`config.mk`:
```
export PLATFORM = ihp-sg13g2
export DESIGN_NAME = vga_pixel_output_stage
export DESIGN_NICKNAME = d
export VERILOG_FILES = /design/src/rtl/vga_pixel_output_stage.sv
export SDC_FILE = /design/constraint.sdc
export NUM_CORES = 1
export LEC_CHECK = 0
export ABC_AREA = 1
export BUFFER_PORTS_ARGS = -buffer_cell sg13g2_buf_4
export CAP_MARGIN = 20
export CORE_MARGIN = 35
export CORE_UTILIZATION = 45
export DETAILED_ROUTE_END_ITERATION = 6
export PLACE_DENSITY = 0.74
export RECOVER_POWER = 25
export REMOVE_ABC_BUFFERS = 1
export SYNTH_ARGS = -nofsm -noshare
export SYNTH_HDL_FRONTEND = slang
export SYNTH_SLANG_ARGS = --single-unit
```
`constraint.sdc`:
```
create_clock -name clk -period 2.58 [get_ports clk]
set_clock_uncertainty 0.2 [all_clocks]
set_input_delay 0.387 -clock clk [delete_from_list [all_inputs] [get_ports clk]]
set_output_delay 0.387 -clock clk [all_outputs]
set_load 0.005 [all_outputs]
```
`src/rtl/vga_pixel_output_stage.sv`:
```
// vga_pixel_output_stage
// ----------------------------------------------------------------------------
// Final stage of the video path. It runs the VGA raster counters that every
// drawing object reads. It registers the priority-mux colour and expands it to
// 8-bit DAC channels. It delays the per-coordinate active/hsync/vsync flags so
// that they leave the block on the same tick as the colour for that coordinate.
//
// Ports
//   clk           in   system clock
//   reset         in   asynchronous, active-high reset
//   pixel_en      in   pixel tick qualifier (one clk wide)
//   rgb_in        in   [7:0]  mux colour {R[2:0],G[2:0],B[1:0]}
//   pixelX        out  [10:0] current horizontal count
//   pixelY        out  [10:0] current vertical count
//   startOfFrame  out  one-clk pulse when the raster wraps to (0,0)
//   red/green/blue out [7:0]  DAC channel values
//   hsync, vsync  out  sync outputs, asserted level = SYNC_POL
//   blank_n       out  1 = active video at the DAC output
//
// Pixel tick: there is no handshake. pixel_en is a pure enable. Every register
// in the block advances on a clk edge where pixel_en=1 and holds otherwise, so
// stalling pixel_en for any length of time loses and repeats nothing.
// startOfFrame is the exception: it is a pulse and returns to 0 on the next clk.
// ----------------------------------------------------------------------------
module vga_pixel_output_stage #(
   parameter int H_ACTIVE   = 640,
   parameter int H_FP       = 16,
   parameter int H_SYNC     = 96,
   parameter int H_BP       = 48,
   parameter int V_ACTIVE   = 480,
   parameter int V_FP       = 10,
   parameter int V_SYNC     = 2,
   parameter int V_BP       = 33,
   parameter int PIPE_DEPTH = 2,     // 1..4 ticks, coordinate issue to DAC
   parameter bit SYNC_POL   = 1'b0   // asserted sync level
) (
   input  logic        clk,
   input  logic        reset,
   input  logic        pixel_en,
   input  logic [7:0]  rgb_in,
   output logic [10:0] pixelX,
   output logic [10:0] pixelY,
   output logic        startOfFrame,
   output logic [7:0]  red,
   output logic [7:0]  green,
   output logic [7:0]  blue,
   output logic        hsync,
   output logic        vsync,
   output logic        blank_n
);

   localparam int H_TOTAL = H_ACTIVE + H_FP + H_SYNC + H_BP;
   localparam int V_TOTAL = V_ACTIVE + V_FP + V_SYNC + V_BP;

   localparam logic [10:0] H_LAST   = 11'(H_TOTAL - 1);
   localparam logic [10:0] V_LAST   = 11'(V_TOTAL - 1);
   localparam logic [10:0] H_ACT    = 11'(H_ACTIVE);
   localparam logic [10:0] V_ACT    = 11'(V_ACTIVE);
   localparam logic [10:0] HS_FIRST = 11'(H_ACTIVE + H_FP);
   localparam logic [10:0] HS_LAST  = 11'(H_ACTIVE + H_FP + H_SYNC - 1);
   localparam logic [10:0] VS_FIRST = 11'(V_ACTIVE + V_FP);
   localparam logic [10:0] VS_LAST  = 11'(V_ACTIVE + V_FP + V_SYNC - 1);

   // Flags for the coordinate the counters show now, packed as {active, hs, vs}.
   // All-zero means "blank, no sync", which is also the reset contents of the
   // delay line.
   logic       raw_active;
   logic       raw_hs;
   logic       raw_vs;
   logic [2:0] raw_flags;
   logic [2:0] tap;

   assign raw_active = (pixelX < H_ACT) && (pixelY < V_ACT);
   assign raw_hs     = (pixelX >= HS_FIRST) && (pixelX <= HS_LAST);
   assign raw_vs     = (pixelY >= VS_FIRST) && (pixelY <= VS_LAST);
   assign raw_flags  = {raw_active, raw_hs, raw_vs};

   // Raster counters
   always_ff @(posedge clk or posedge reset) begin
      if (reset) begin
         pixelX       <= 11'd0;
         pixelY       <= 11'd0;
         startOfFrame <= 1'b0;
      end else begin
         startOfFrame <= 1'b0;
         if (pixel_en) begin
            if (pixelX == H_LAST) begin
               pixelX <= 11'd0;
               if (pixelY == V_LAST) begin
                  pixelY       <= 11'd0;
                  startOfFrame <= 1'b1;
               end else begin
                  pixelY <= pixelY + 11'd1;
               end
            end else begin
               pixelX <= pixelX + 11'd1;
            end
         end
      end
   end

   // The flag delay line is PIPE_DEPTH-1 stages long. The output register adds
   // the last tick, so the total latency is PIPE_DEPTH ticks. At depth 1 the
   // output register takes the raw flags directly.
   generate
      if (PIPE_DEPTH <= 1) begin : g_no_delay
         assign tap = raw_flags;
      end else begin : g_delay
         logic [2:0] stage [PIPE_DEPTH-1];

         always_ff @(posedge clk or posedge reset) begin
            if (reset) begin
               for (int i = 0; i < PIPE_DEPTH - 1; i++) stage[i] <= 3'b000;
            end else if (pixel_en) begin
               stage[0] <= raw_flags;
               for (int i = 1; i < PIPE_DEPTH - 1; i++) stage[i] <= stage[i-1];
            end
         end

         assign tap = stage[PIPE_DEPTH-2];
      end
   endgenerate

   // Output register. The colour is sampled on the same tick that the delayed
   // flags arrive. The upstream mux latency is absorbed by the delay line
   // rather than by a colour pipeline.
   // Channel expansion uses bit replication, so full scale maps to 0xFF.
   always_ff @(posedge clk or posedge reset) begin
      if (reset) begin
         red     <= 8'h00;
         green   <= 8'h00;
         blue    <= 8'h00;
         blank_n <= 1'b0;
         hsync   <= ~SYNC_POL;
         vsync   <= ~SYNC_POL;
      end else if (pixel_en) begin
         blank_n <= tap[2];
         hsync   <= tap[1] ? SYNC_POL : ~SYNC_POL;
         vsync   <= tap[0] ? SYNC_POL : ~SYNC_POL;
         if (tap[2]) begin
            red   <= {rgb_in[7:5], rgb_in[7:5], rgb_in[7:6]};
            green <= {rgb_in[4:2], rgb_in[4:2], rgb_in[4:3]};
            blue  <= {4{rgb_in[1:0]}};
         end else begin
            red   <= 8'h00;
            green <= 8'h00;
            blue  <= 8'h00;
         end
      end
   end

endmodule
```
* After elaboration in Yosys (flattened, before gate mapping)
Index checks and enable logic that the tools add are counted.
** Storage, ports and cells
- Register bits :: 53
- Input port bits :: 11
- Logic and storage cells :: 34
- Output and inout port bits :: 50
** Cells by class
- Magnitude comparators :: 6
- Reductions and logical operators :: 4
- Equal/unequal tests :: 2
- Muxes and demuxes :: 10
- $add $sub $neg :: 2
** Operator list (number)
- two-way mux 8 bit :: 3
- adder 11 x 1 -> 11 bit, second input constant :: 2
- == test 11 x 10 -> 1 bit, second input constant :: 2
- two-way mux 11 bit :: 2
- >= comparator 11 x 10 -> 1 bit, second input constant :: 1
- >= comparator 11 x 9 -> 1 bit, second input constant :: 1
- less-or-equal comparator 11 x 10 -> 1 bit, second input constant :: 1
- less-or-equal comparator 11 x 9 -> 1 bit, second input constant :: 1
- < comparator 11 x 10 -> 1 bit, second input constant :: 1
- < comparator 11 x 9 -> 1 bit, second input constant :: 1
- two-way mux 1 bit :: 5
- logical AND 1 bit :: 3
- AND reduction 2 bit :: 1

* Logic depth before layout (Yosys ltp)
Gate-level depths: netlist of run 1.
- Word-level depth :: 4
- Depth in mapped cells :: 8
- Depth with buffers taken out :: 8

* Worst setup path before layout of run 1
Ideal clock, no wire load.
- Path kind :: in2reg
- Start :: input pixel_en
- End :: register pixelX[9]
- Path slack :: 1.285 ns
- Stages :: 7
- Library setup time :: 0.119 ns
- Data arrival time :: 0.977 ns
- Path buffers :: 1
- Required time :: 2.261 ns
- Cells stage by stage :: buf_16 -> nand3_1 -> nor3_2 -> nand3_1 -> nand2_1 -> nand2_1 -> nor2_2
** RTL lines
- start: declaration :: RTL line 39 : input logic pixel_en,
- end signal: assignment :: RTL line 96 : pixelX <= pixelX + 11'd1;
- end: declaration :: RTL line 41 : output logic [10:0] pixelX,

* Worst setup path in the final report of run 1
- Start :: input pixel_en
- End :: register pixelY[5]
** Between the ends
- Longest elaborated chain between the ends :: 1
** RTL lines
- AND reduction 2 bit (no line)
- end signal: assignment :: RTL line 93 : pixelY <= pixelY + 11'd1;
- end: declaration :: RTL line 42 : output logic [10:0] pixelY,
Every way passes these cells.
A chain may end at the register's enable or synchronous reset.

==> summary.txt, run 1 <==
Floorplan
  – Rows: 22
  – Chip height: between 150 and 200 um
  – Initial Util: a little under half
  – Tapcell Cnt: 0
  – Die W: roughly 160 um
  – DIE AREA: between 0.02 and 0.025 sq mm
  – CORE AREA: 0.007225 sq mm
  – I/O Pins: 61

Cells and area
  – Nets@finish: around 300
  – Commonest cells after routing, fill and taps aside: 66 x buf_4, 44 x nand2_1, 39 x inv_1
  – Most common cell after layout, fill and taps aside: buf_4
  – Final-layout fill cell count: 389
  – Area Overhead vs Synth: 25.44%
  – Share of cells above drive strength 1: around a quarter
  – Inserted Diodes: 0

Clock tree
  – Hold Buf Count CTS: 0
  – CTS tree: built
  – CTS Buffer Depth: 2
  – H-Tree Depth: 3
  – Cts bufs inserted: 9
  – Post-CTS Setup Bufs: 0
  – Clock sink total: 37
  – Clock Latency Late Sink: 230 ps
  – Number of gates resized after cts: 0
  – Worst-path clk slew: 40 ps
  – Root buffer cell: buf_4

Route
  – DRC Markers: 0
  – Drt initial violations: 84
  – Routed via count: around 1600
  – Remaining antenna violation count: 0
  – Vias per Instance: 5.313
  – Final WL: 7414 um
  – Wire length on Metal2: 3589 um
  – Metal4 wire length: 46 um
  – DR WL Metal3: roughly 3800 um
  – First-pass detailed-route iteration total: 4
  – Routed len/inst: roughly 25 um
  – Uppermost layer routed: Metal4

Worst setup path
  – Critical Path Fanout Max: 8
  – Crit path DAT: about 1400 ps
  – RR Startpoint: pixelX[0]
  – Crit start category: input port
  – Top delay family on crit path: simple AND/OR/NAND/NOR gates
  – Slowest stage cell on the critical path: buf_1
  – Max incr delay on CP: roughly 190 ps
  – Crit path kind: in -> reg
  – Buffers plus inverters on the worst setup path: 2
  – R2R cell count: 7
  – Cells along the critical path: buf_1, nand2_1, nor2b_2, nand3_1, nor2_2, buf_1, nand2_1, xnor2_1
  – Register-to-register path setup slack: 1110 ps
  – CP required: 2480 ps
  – Crit end category: flip-flop
  – R2r endpoint: pixelY[5]

Global route
  – Vias in the first global route: between 1500 and 2000
  – GRT Resource Usage Total: around 4.1%
  – First-pass GRT wire length: approximately 11000 um
  – Pin count of the biggest net entering global routing: 9
  – Initial antenna violation count: 0
  – Total congestion overflow: 0

Power
  – Power Dens Cells: a little over 300 mW/mm^2
  – Power consumption: around 1300 uW
  – Max VDD drop: between 0.002 and 0.0025 V
  – Leakage Power: around 0.21 uW

STA
  – Tmin final: 1501 ps
  – Slew at the pin with the worst max-slew slack: roughly 390 ps
  – Slew margin rel.: between 80% and 90%
  – RSZ-0062 raised after global routing: no
  – Final setup fails: 0
  – Tcrit/Tclk final: 58.18%
  – Max-slew violations: 0
  – Final hold violation count: 0
  – Fmax: between 600 and 700 MHz
  – Max-fanout violation count: 0
  – Setup TNS: 0 ps

Status
  – Outcome: finished, final reports clean

Placed design
  – Dpl hpwl: 6100 um
  – Port buffer count: 60
  – GPL Wtd Cong: between 0.5 and 0.6

Synth
  – Synthesis-stage register bit count: 37
  – Synth top area cells: dfrbpq_1 53%, nand2_1 9.1%, inv_1 5.7%
  – Largest area contributor in the netlist: dfrbpq_1
  – Mapped Area: between 0.003 and 0.004 sq mm
  – Average cell area after synthesis: 14.79 sq um
  – Register area share after synthesis: a little over half
  – Ys Warns: 1
  – Mapped Cells: roughly 230
  – Post-synth top area share: a little over half
  – Post-synth cell types: 21

Flow run
  – Max_cap viols: 0

Min path
  – Min-delay src: g_delay.stage[1]
  – Hold Path Sink: hsync
  – Hold crit path type: reg -> reg
  – Hold path depth: 2
## sequential cells by signal, summed over array words and instances, names as in the netlist
register	flops
pixelX	11
pixelY	11
g_delay.stage	3
green	3
red	3
blue	2
blank_n	1
hsync	1
startOfFrame	1
vsync	1
## cell usage after synthesis
cell type and count:
nor3_2 3, nand2_2 2, nor2_2 2, nor4_1 1, buf_16 1, nand4_1 2
xnor2_1 6, nor2b_1 5, a21oi_1 7, nor3_1 5, nand3_1 15, buf_1 17
nand2_1 43, inv_1 36, xor2_1 1, nor2_1 21, nor2b_2 1, nand2b_1 6
o21ai_1 20, buf_8 1, dfrbpq_1 37
## layout make-up
cell class / count / area, sq um / share of cell area [%]
sequential: 37 / 1813 / 42.12
multi-input combinational: 140 / 1219 / 28.33
timing repair buffer: 69 / 929.0 / 21.59
inverter: 36 / 196.0 / 4.553
clock buffer: 9 / 130.6 / 3.035
clock inverter: 3 / 16.33 / 0.3794
## per-stage QoR
step,std cells,util (%),hold WS (ps),cell area (sq um),setup slack [ps]
final,294,59.57,89.32,4304,1079
after global placement,282,57.79,80.41,4175,996.2
after global routing,294,59.57,112.1,4304,965.3
after floorplan,213,-,65.02,3239,1142
after detailed placement,282,57.79,79.70,4175,952.1
after CTS,294,59.82,91.96,4322,1136
## power by group
part,switching (uW),internal (uW)
Clock,129,131
Sequential,50.7,838
Combinational,67.8,96.3
## tightest hold or removal path: cells and delay by family, from the launching register on
kind / cells / cell delay (ps)
flip-flops: 1 / 180
AND/OR/NAND/NOR: 1 / 40
AO/OA/AOI/OAI: 1 / 40
## worst max-delay path by stage
stage / slack [ps] / endpoint / startpoint / cells past startpoint
after floorplan: 1140 / blank_n / reset / 1
after global placement: 1000 / pixelY[5] / pixel_en / 8
after detailed placement: 950 / pixelY[5] / pixel_en / 8
after CTS: 1140 / pixelY[5] / pixelX[0] / 7
after global routing: 970 / pixelY[5] / pixel_en / 8
final: 1080 / pixelY[5] / pixel_en / 8
## routing by layer
metal	global-route usage, %	vias to the layer above
Metal1	-	863
Metal2	9.197	688
Metal3	7.402	11
Metal4	0	0
Metal5	0	-
## cell families (layout without fill, tap and decap cells)
kind of cell | after synthesis | after routing | synth area share, %
flops | 37 | 37 | 52.83
buf+inv | 55 | 117 | 11.32
xor+xnor | 7 | 7 | 2.961
compound gates | 27 | 27 | 7.139
simple gates | 106 | 106 | 25.75
(Power assumes the default switching activity.)
==> run 2: changes to the inputs <==
- clock period: 2.58 -> 1.5 ns (I/O delays scaled with it)
==> run 2 against run 1 <==
Sequential power rose by 72%. First-iteration DRC count up 3.6%. Final cell count increased by 3.7%. Register-to-register slack got worse by 980 ps. Largest cell class unchanged. Worst hold slack worse by 25 ps. Highest routed layer is now Metal5.
==> summary.txt, run 2 (synthesis results as in run 1) <==
Status
  – Outcome: finished, final reports clean (unchanged)

Route
  – First-pass detailed-route iteration total: 4 (unchanged)
  – Drt initial violations: 87 (was 84)
  – Final WL: 7941 um (was 7414 um)
  – Routed len/inst: 26.04 um (was 25.22 um)
  – DRC Markers: 0 (unchanged)
  – Remaining antenna violation count: 0 (unchanged)
  – Routed via count: 1675 (was 1562)
  – Vias per Instance: 5.492 (was 5.313)

Floorplan
  – Tapcell Cnt: 0 (unchanged)
  – Rows: 22 (unchanged)
  – Die W: 157.3 um (unchanged)
  – Chip height: 157.3 um (unchanged)
  – Initial Util: 47.49% (unchanged)
  – I/O Pins: 61 (unchanged)
  – CORE AREA: 0.007225 sq mm (unchanged)
  – DIE AREA: 0.02475 sq mm (unchanged)

Cells and area
  – Nets@finish: 315 (was 304)
  – Inserted Diodes: 0 (unchanged)
  – Commonest cells after routing, fill and taps aside: 67 x buf_4, 43 x nand2_1, 39 x inv_1 (was 66 x buf_4, 44 x nand2_1, 39 x inv_1)
  – Top Registers: pixelX x11, pixelY x11 (unchanged)
  – Share of cells above drive strength 1: 24.92% (was 24.49%)
  – Sequential cell area: 0.001813 sq mm (unchanged)
  – Most common cell after layout, fill and taps aside: buf_4 (unchanged)
  – Final-layout fill cell count: 385 (was 389)
  – Area Overhead vs Synth: 30.78% (was 25.44%)
  – Design area: 0.004487 sq mm (was 0.004304 sq mm)
  – Combined area of the multi-input logic cells: 0.001230 sq mm (was 0.001219 sq mm)

Power
  – Sw Share: 19.40% (was 18.84%)
  – Max VDD drop: 0.004072 V (was 0.002366 V)
  – Power Dens Cells: 516.6 mW/mm^2 (was 305.0 mW/mm^2)
  – Switch Pwr: 449.6 uW (was 247.2 uW)
  – Internal Pwr Total: 1868 uW (was 1065 uW)
  – Leakage Power: 0.2035 uW (was 0.2116 uW)
  – Gate power share: 14.5% (was 12.5%)
  – Power consumption: 2318 uW (was 1313 uW)
  – Clock power share: 19.7% (was 19.8%)
  – Reg power frac: 65.8% (was 67.7%)

STA
  – Tcrit/Tclk final: between 90% and 100%
  – Slew margin rel.: 87.51% (was 84.42%)
  – Max-slew violations: 0 (unchanged)
  – Final setup fails: 0 (unchanged)
  – Slew at the pin with the worst max-slew slack: 313.2 ps (was 390.6 ps)
  – RSZ-0062 raised after global routing: no (unchanged)
  – Setup TNS: 0 ps (unchanged)
  – Max-fanout violation count: 0 (unchanged)
  – Final hold violation count: 0 (unchanged)
  – Fmax: 727.9 MHz
  – Tmin final: 1374 ps
  – Final Worst Setup Slack: 126.2 ps (was 1079 ps)

Placed design
  – GPL Wtd Cong: 0.5749 (was 0.5728)
  – Dpl hpwl: 6455 um (was 6100 um)
  – Placed Area: 0.004184 sq mm (was 0.004175 sq mm)
  – Port buffer count: 60 (unchanged)
  – Pre-CTS WS: 82.99 ps (was 952.1 ps)

Clock tree
  – Clock sink total: 37 (unchanged)
  – Worst-path clk slew: 40 ps (about the same)
  – CTS Buffer Depth: 2 (unchanged)
  – Clock Latency Late Sink: 220 ps (was 230 ps)
  – Root buffer cell: buf_4 (unchanged)
  – Post-CTS Setup Bufs: 0 (unchanged)
  – CTS tree: built (unchanged)
  – H-Tree Depth: 3 (unchanged)
  – Cts bufs inserted: 9 (unchanged)

Worst setup path
  – Crit path kind: reg -> reg (was in -> reg)
  – Critical Path Fanout Max: 7 (was 8)
  – CP required: 1400 ps (was 2480 ps)
  – Crit path DAT: 1280 ps (was 1400 ps)
  – Crit end category: flip-flop (unchanged)
  – Crit start category: flip-flop (was input port)

Global route
  – Pin count of the biggest net entering global routing: 9 (unchanged)
  – Vias in the first global route: 1670 (was 1642)
  – Total congestion overflow: 0 (unchanged)
  – Initial antenna violation count: 0 (unchanged)
  – GRT Resource Usage Total: 4.342% (was 4.109%)
  – First-pass GRT wire length: 11690 um (was 10910 um)

Flow run
  – Max_cap viols: 0 (unchanged)

Min path
  – Hold crit path type: in -> reg (was reg -> reg)
==> run 2: final timing paths <==
check / endpoint / startpoint / depth (start not counted) / slack (ps)
worst max-delay path: pixelY[4] / pixelX[0] / 7 / 130
worst min-delay path: g_delay.stage[1] / pixel_en / 3 / 60
worst min register to register: hsync / g_delay.stage[1] / 2 / 90
min in group asynchronous: blue[6] / reset / 2 / 220
max in group asynchronous: pixelY[0] / reset / 3 / 580
worst max register to register: pixelY[4] / pixelX[0] / 7 / 130
==> run 2: metrics by stage <==
step,hold WS (ps),instances,utilization (%)
global placement,78.56,283,57.91
finish,63.99,305,62.10
CTS,7.022,305,62.20
detailed placement,84.30,283,57.91
global route,79.02,305,62.10
floorplan,65.02,213,-
==> run 2: worst max-delay path: stages (launching register included) <==
cell and delay [ps]:
dfrbpq_1 240, nand2_2 80, nor2b_2 60, nand3_1 160, nor2_2 210, buf_2 160, nand3_1 80, a21oi_1 70
==> run 2: what timing repair did <==
action	in CTS	in global routing
hold buffers	10	0
resized for setup	0	0
endpoints found under the hold margin	10	0
==> run 2: area by class of cell <==
class / count / share of cell area, %
sequential: 37 / 40.40
multi-input combinational: 140 / 27.42
timing repair buffer: 80 / 24.55
inverter: 36 / 4.367
clock buffer: 9 / 2.911
clock inverter: 3 / 0.3639
==> run 2: layer usage <==
| layer | wire length, um | vias to the layer above | track usage, % | share of wire (%) |
|---|---|---|---|---|
| Metal2 | 3923 | 773 | 9.869 | 49 |
| Metal1 | - | 887 | - | - |
| Metal5 | 2 | - | 0 | 0.025 |
| Metal3 | 3973 | 13 | 7.703 | 50 |
| Metal4 | 42 | 2 | 0 | 0.53 |
==> run 2: power groups by stage <==
stage / Clock (uW) / Combinational, uW / Sequential, uW
final: 457 / 336 / 1530
after detailed placement: 0 / 301 / 1540
after floorplan: 0 / 132 / 1520
after global routing: 504 / 365 / 1530
after global placement: 0 / 296 / 1540
after CTS: 469 / 340 / 1530
==> run 3: changes to the inputs <==
- ABC_AREA: 1 -> not set
- PLACE_DENSITY: 0.74 -> 0.76
- SETUP_SLACK_MARGIN: not set -> 0.2
==> run 3 against run 2 <==
Count of clock-buffer cells in the layout stayed put. Final cell count down 13%. Combinational power increased by 40%. Critical endpoint unchanged. Register-to-register slack improved by 60 ps. Sequential power is essentially flat. Highest routed layer is now Metal4. Global-route usage hardly changed. Design area decreased by 2.7%. Clock power fell by 3%. Fmax rose by 4.7%. Largest power group unchanged. Wire length decreased by 5.8%.
==> summary.txt, run 3 <==
Worst setup path
  – Critical Path Fanout Max: 5 (was 7)
  – RR Startpoint: pixelX[5] (was pixelX[0])
  – Max incr delay on CP: 230 ps (was 240 ps)
  – Cells along the critical path: or4_1, nor4_2, buf_2, nand3_1, xnor2_1 (was nand2_2, nor2b_2, nand3_1, nor2_2, buf_2, nand3_1, a21oi_1)
  – Register-to-register path setup slack: 190 ps (was 130 ps)
  – Crit end category: flip-flop (unchanged)
  – Buffers plus inverters on the worst setup path: 1 (unchanged)
  – R2R cell count: 5 (was 7)
  – Crit start category: flip-flop (unchanged)
  – Top delay family on crit path: simple AND/OR/NAND/NOR gates (unchanged)
  – Crit path kind: reg -> reg (unchanged)
  – Crit path DAT: 1210 ps (was 1280 ps)
  – Slowest stage cell on the critical path: or4_1 (was dfrbpq_1)
  – CP required: 1400 ps (about the same)
  – R2r endpoint: pixelY[4] (unchanged)

Route
  – Final WL: 7480 um (was 7941 um)
  – Routed len/inst: 28.33 um (was 26.04 um)
  – Vias per Instance: 5.538 (was 5.492)
  – Uppermost layer routed: Metal4 (was Metal5)
  – Routed via count: 1462 (was 1675)
  – Metal4 wire length: 80 um (was 42 um)
  – DR WL Metal3: 2889 um (was 3973 um)
  – Drt initial violations: 64 (was 87)
  – First-pass detailed-route iteration total: 4 (unchanged)
  – Remaining antenna violation count: 0 (unchanged)
  – Wire length on Metal2: 4510 um (was 3923 um)
  – DRC Markers: 0 (unchanged)

Cells and area
  – Commonest cells after routing, fill and taps aside: 68 x buf_4, 34 x dfrbpq_1, 23 x buf_1 (was 67 x buf_4, 43 x nand2_1, 39 x inv_1)
  – Area Overhead vs Synth: 39.40% (was 30.78%)
  – Nets@finish: 274 (was 315)
  – Most common cell after layout, fill and taps aside: buf_4 (unchanged)
  – Share of cells above drive strength 1: 30.68% (was 24.92%)
  – Top Registers: pixelX x11, pixelY x11 (unchanged)
  – Inserted Diodes: 0 (unchanged)

STA
  – Fmax: 762.3 MHz (was 727.9 MHz)
  – Max-fanout violation count: 0 (unchanged)
  – Slew margin rel.: 90.93% (was 87.51%)
  – Final Worst Setup Slack: 188.1 ps (was 126.2 ps)
  – RSZ-0062 raised after global routing: yes (was no)
  – Tcrit/Tclk final: 87.46% (was 91.59%)
  – Tmin final: 1312 ps (was 1374 ps)
  – Max-slew violations: 0 (unchanged)
  – WHS: 3.455 ps (was 63.99 ps)
  – Final hold violation count: 0 (unchanged)
  – Final setup fails: 0 (unchanged)
  – Slew at the pin with the worst max-slew slack: 227.5 ps (was 313.2 ps)
  – Setup TNS: 0 ps (unchanged)

Global route
  – Vias in the first global route: 1520 (was 1670)
  – Total congestion overflow: 0 (unchanged)
  – First-pass GRT wire length: 11250 um (was 11690 um)
  – Pin count of the biggest net entering global routing: 9 (unchanged)
  – GRT Resource Usage Total: 4.388% (was 4.342%)
  – Initial antenna violation count: 0 (unchanged)

Synth
  – Synth cell count leaders: 37 x dfrbpq_1, 19 x buf_1, 15 x inv_1 (was 43 x nand2_1, 37 x dfrbpq_1, 36 x inv_1)
  – Mapped Area: 0.003132 sq mm (was 0.003431 sq mm)
  – Post-synth cell types: 24 (was 21)
  – Average cell area after synthesis: 17.90 sq um (was 14.79 sq um)
  – Mapped Cells: 175 (was 232)
  – Register area share after synthesis: 57.88% (was 52.83%)
  – Top-count cell post-synth: dfrbpq_1 (was nand2_1)
  – Synthesis-stage register bit count: 37 (unchanged)
  – Synth top area cells: dfrbpq_1 58%, xnor2_1 6.0%, buf_1 4.4% (was dfrbpq_1 53%, nand2_1 9.1%, inv_1 5.7%)
  – Post-synth top area share: 57.88% (was 52.83%)
  – Primary FF master, synth: dfrbpq_1 (unchanged)
  – Ys Warns: 1 (unchanged)
  – Largest area contributor in the netlist: dfrbpq_1 (unchanged)

Clock tree
  – Cts bufs inserted: 9 (unchanged)
  – CTS Buffer Depth: 2 (unchanged)
  – CTS tree: built (unchanged)
  – Worst-path clk slew: 40 ps (about the same)
  – Root buffer cell: buf_4 (unchanged)
  – Clock Latency Late Sink: 220 ps (about the same)
  – Clock sink total: 37 (unchanged)
  – H-Tree Depth: 3 (unchanged)

Power
  – Max VDD drop: 0.005037 V (was 0.004072 V)
  – Leakage Power: 0.1737 uW (was 0.2035 uW)
  – Power Dens Cells: 561.3 mW/mm^2 (was 516.6 mW/mm^2)

Min path
  – Hold path depth: 3 (unchanged)
  – Hold crit path type: in -> reg (unchanged)
  – Hold Path Sink: green[4] (was g_delay.stage[1])
  – Min-delay src: rgb_in[4] (was pixel_en)

Floorplan
  – Rows: 21 (was 22)
  – Initial Util: 47.51% (was 47.49%)
  – Die W: 153.4 um (was 157.3 um)
  – Chip height: 153.4 um (was 157.3 um)
  – CORE AREA: 0.006592 sq mm (was 0.007225 sq mm)
  – DIE AREA: 0.02354 sq mm (was 0.02475 sq mm)
  – I/O Pins: 61 (unchanged)
  – Tapcell Cnt: 0 (unchanged)

Status
  – Outcome: finished, final reports clean (unchanged)

Flow run
  – Max_cap viols: 0 (unchanged)

Placed design
  – Port buffer count: 60 (unchanged)
  – GPL Wtd Cong: 0.5295 (was 0.5749)
  – Dpl hpwl: 6097 um (was 6455 um)
  – Pre-CTS WS: 39.41 ps (was 82.99 ps)
[run 3: cell count changes after synthesis, sizes merged, moves of 4 or more]
cell,change
o21ai,-10
nand2b,-6
nand4,+4
inv,-21
xnor2,+7
nor2b,-4
nor4,+7
nor2,-14
a21oi,-4
a22oi,+7
nor3,-5
nand2,-33
[run 3: report_power, final]
part	switching [uW]	internal, uW	total, uW
logic	201	268	469
registers	60.1	1480	1540
clock network	217	225	442
[run 3: routing by layer]
layer | GRT usage (%) | vias up
Metal2 | 11.76 | 651
Metal4 | 0 | 0
Metal1 | - | 797
Metal3 | 6.359 | 14
Metal5 | 0 | -
[run 3: logic make-up after synthesis]
logic type,synth area share [%]
buffers and inverters,7.011
XOR/XNOR,7.880
multiplexers,0.5794
AO/OA/AOI/OAI,6.597
flip-flops,57.88
AND/OR/NAND/NOR,20.05
[run 3: tightest hold or removal path: stages]
cell and delay (ps):
buf_4 60, a22oi_1 70, inv_1 40
[run 3: cell type report]
cell class | count | area, sq um
timing repair buffer | 96 | 1207
multi-input combinational | 104 | 1112
clock inverter | 3 | 16.33
clock buffer | 9 | 130.6
sequential | 37 | 1818
inverter | 15 | 81.65
fill | 314 | 2226
[run 3: worst max path at each step]
stage	cells after the start	end	startpoint	slack [ps]
floorplan	4	pixelY[10]	pixelX[0]	60
global placement	6	pixelY[4]	pixel_en	80
detailed placement	6	pixelY[4]	pixel_en	40
CTS	5	pixelY[4]	pixelX[5]	190
global route	6	pixelY[9]	pixelX[0]	110
finish	5	pixelY[4]	pixelX[5]	190
[run 3: timing repair]
| action | CTS | global route |
|---|---|---|
| pin swaps | 5 | 5 |
| setup buffers | 7 | 1 |
| hold buffers | 7 | 0 |
| gates resized for setup | 5 | 6 |
| hold endpoints to repair | 7 | 0 |
| endpoints found under the setup margin | 13 | 17 |
[run 3: through the flow]
stage / power (uW) / instances / cell area, sq um / util, %
3_3_place_gp: 1987 / 237 / 4021 / 61.00
3_5_place_dp: 1991 / 237 / 4021 / 61.00
6_report: 2450 / 264 / 4365 / 66.23
4_1_cts: 2467 / 263 / 4344 / 65.90
5_1_grt: 2561 / 264 / 4365 / 66.23
2_1_floorplan: 1698 / 156 / 2994 / -
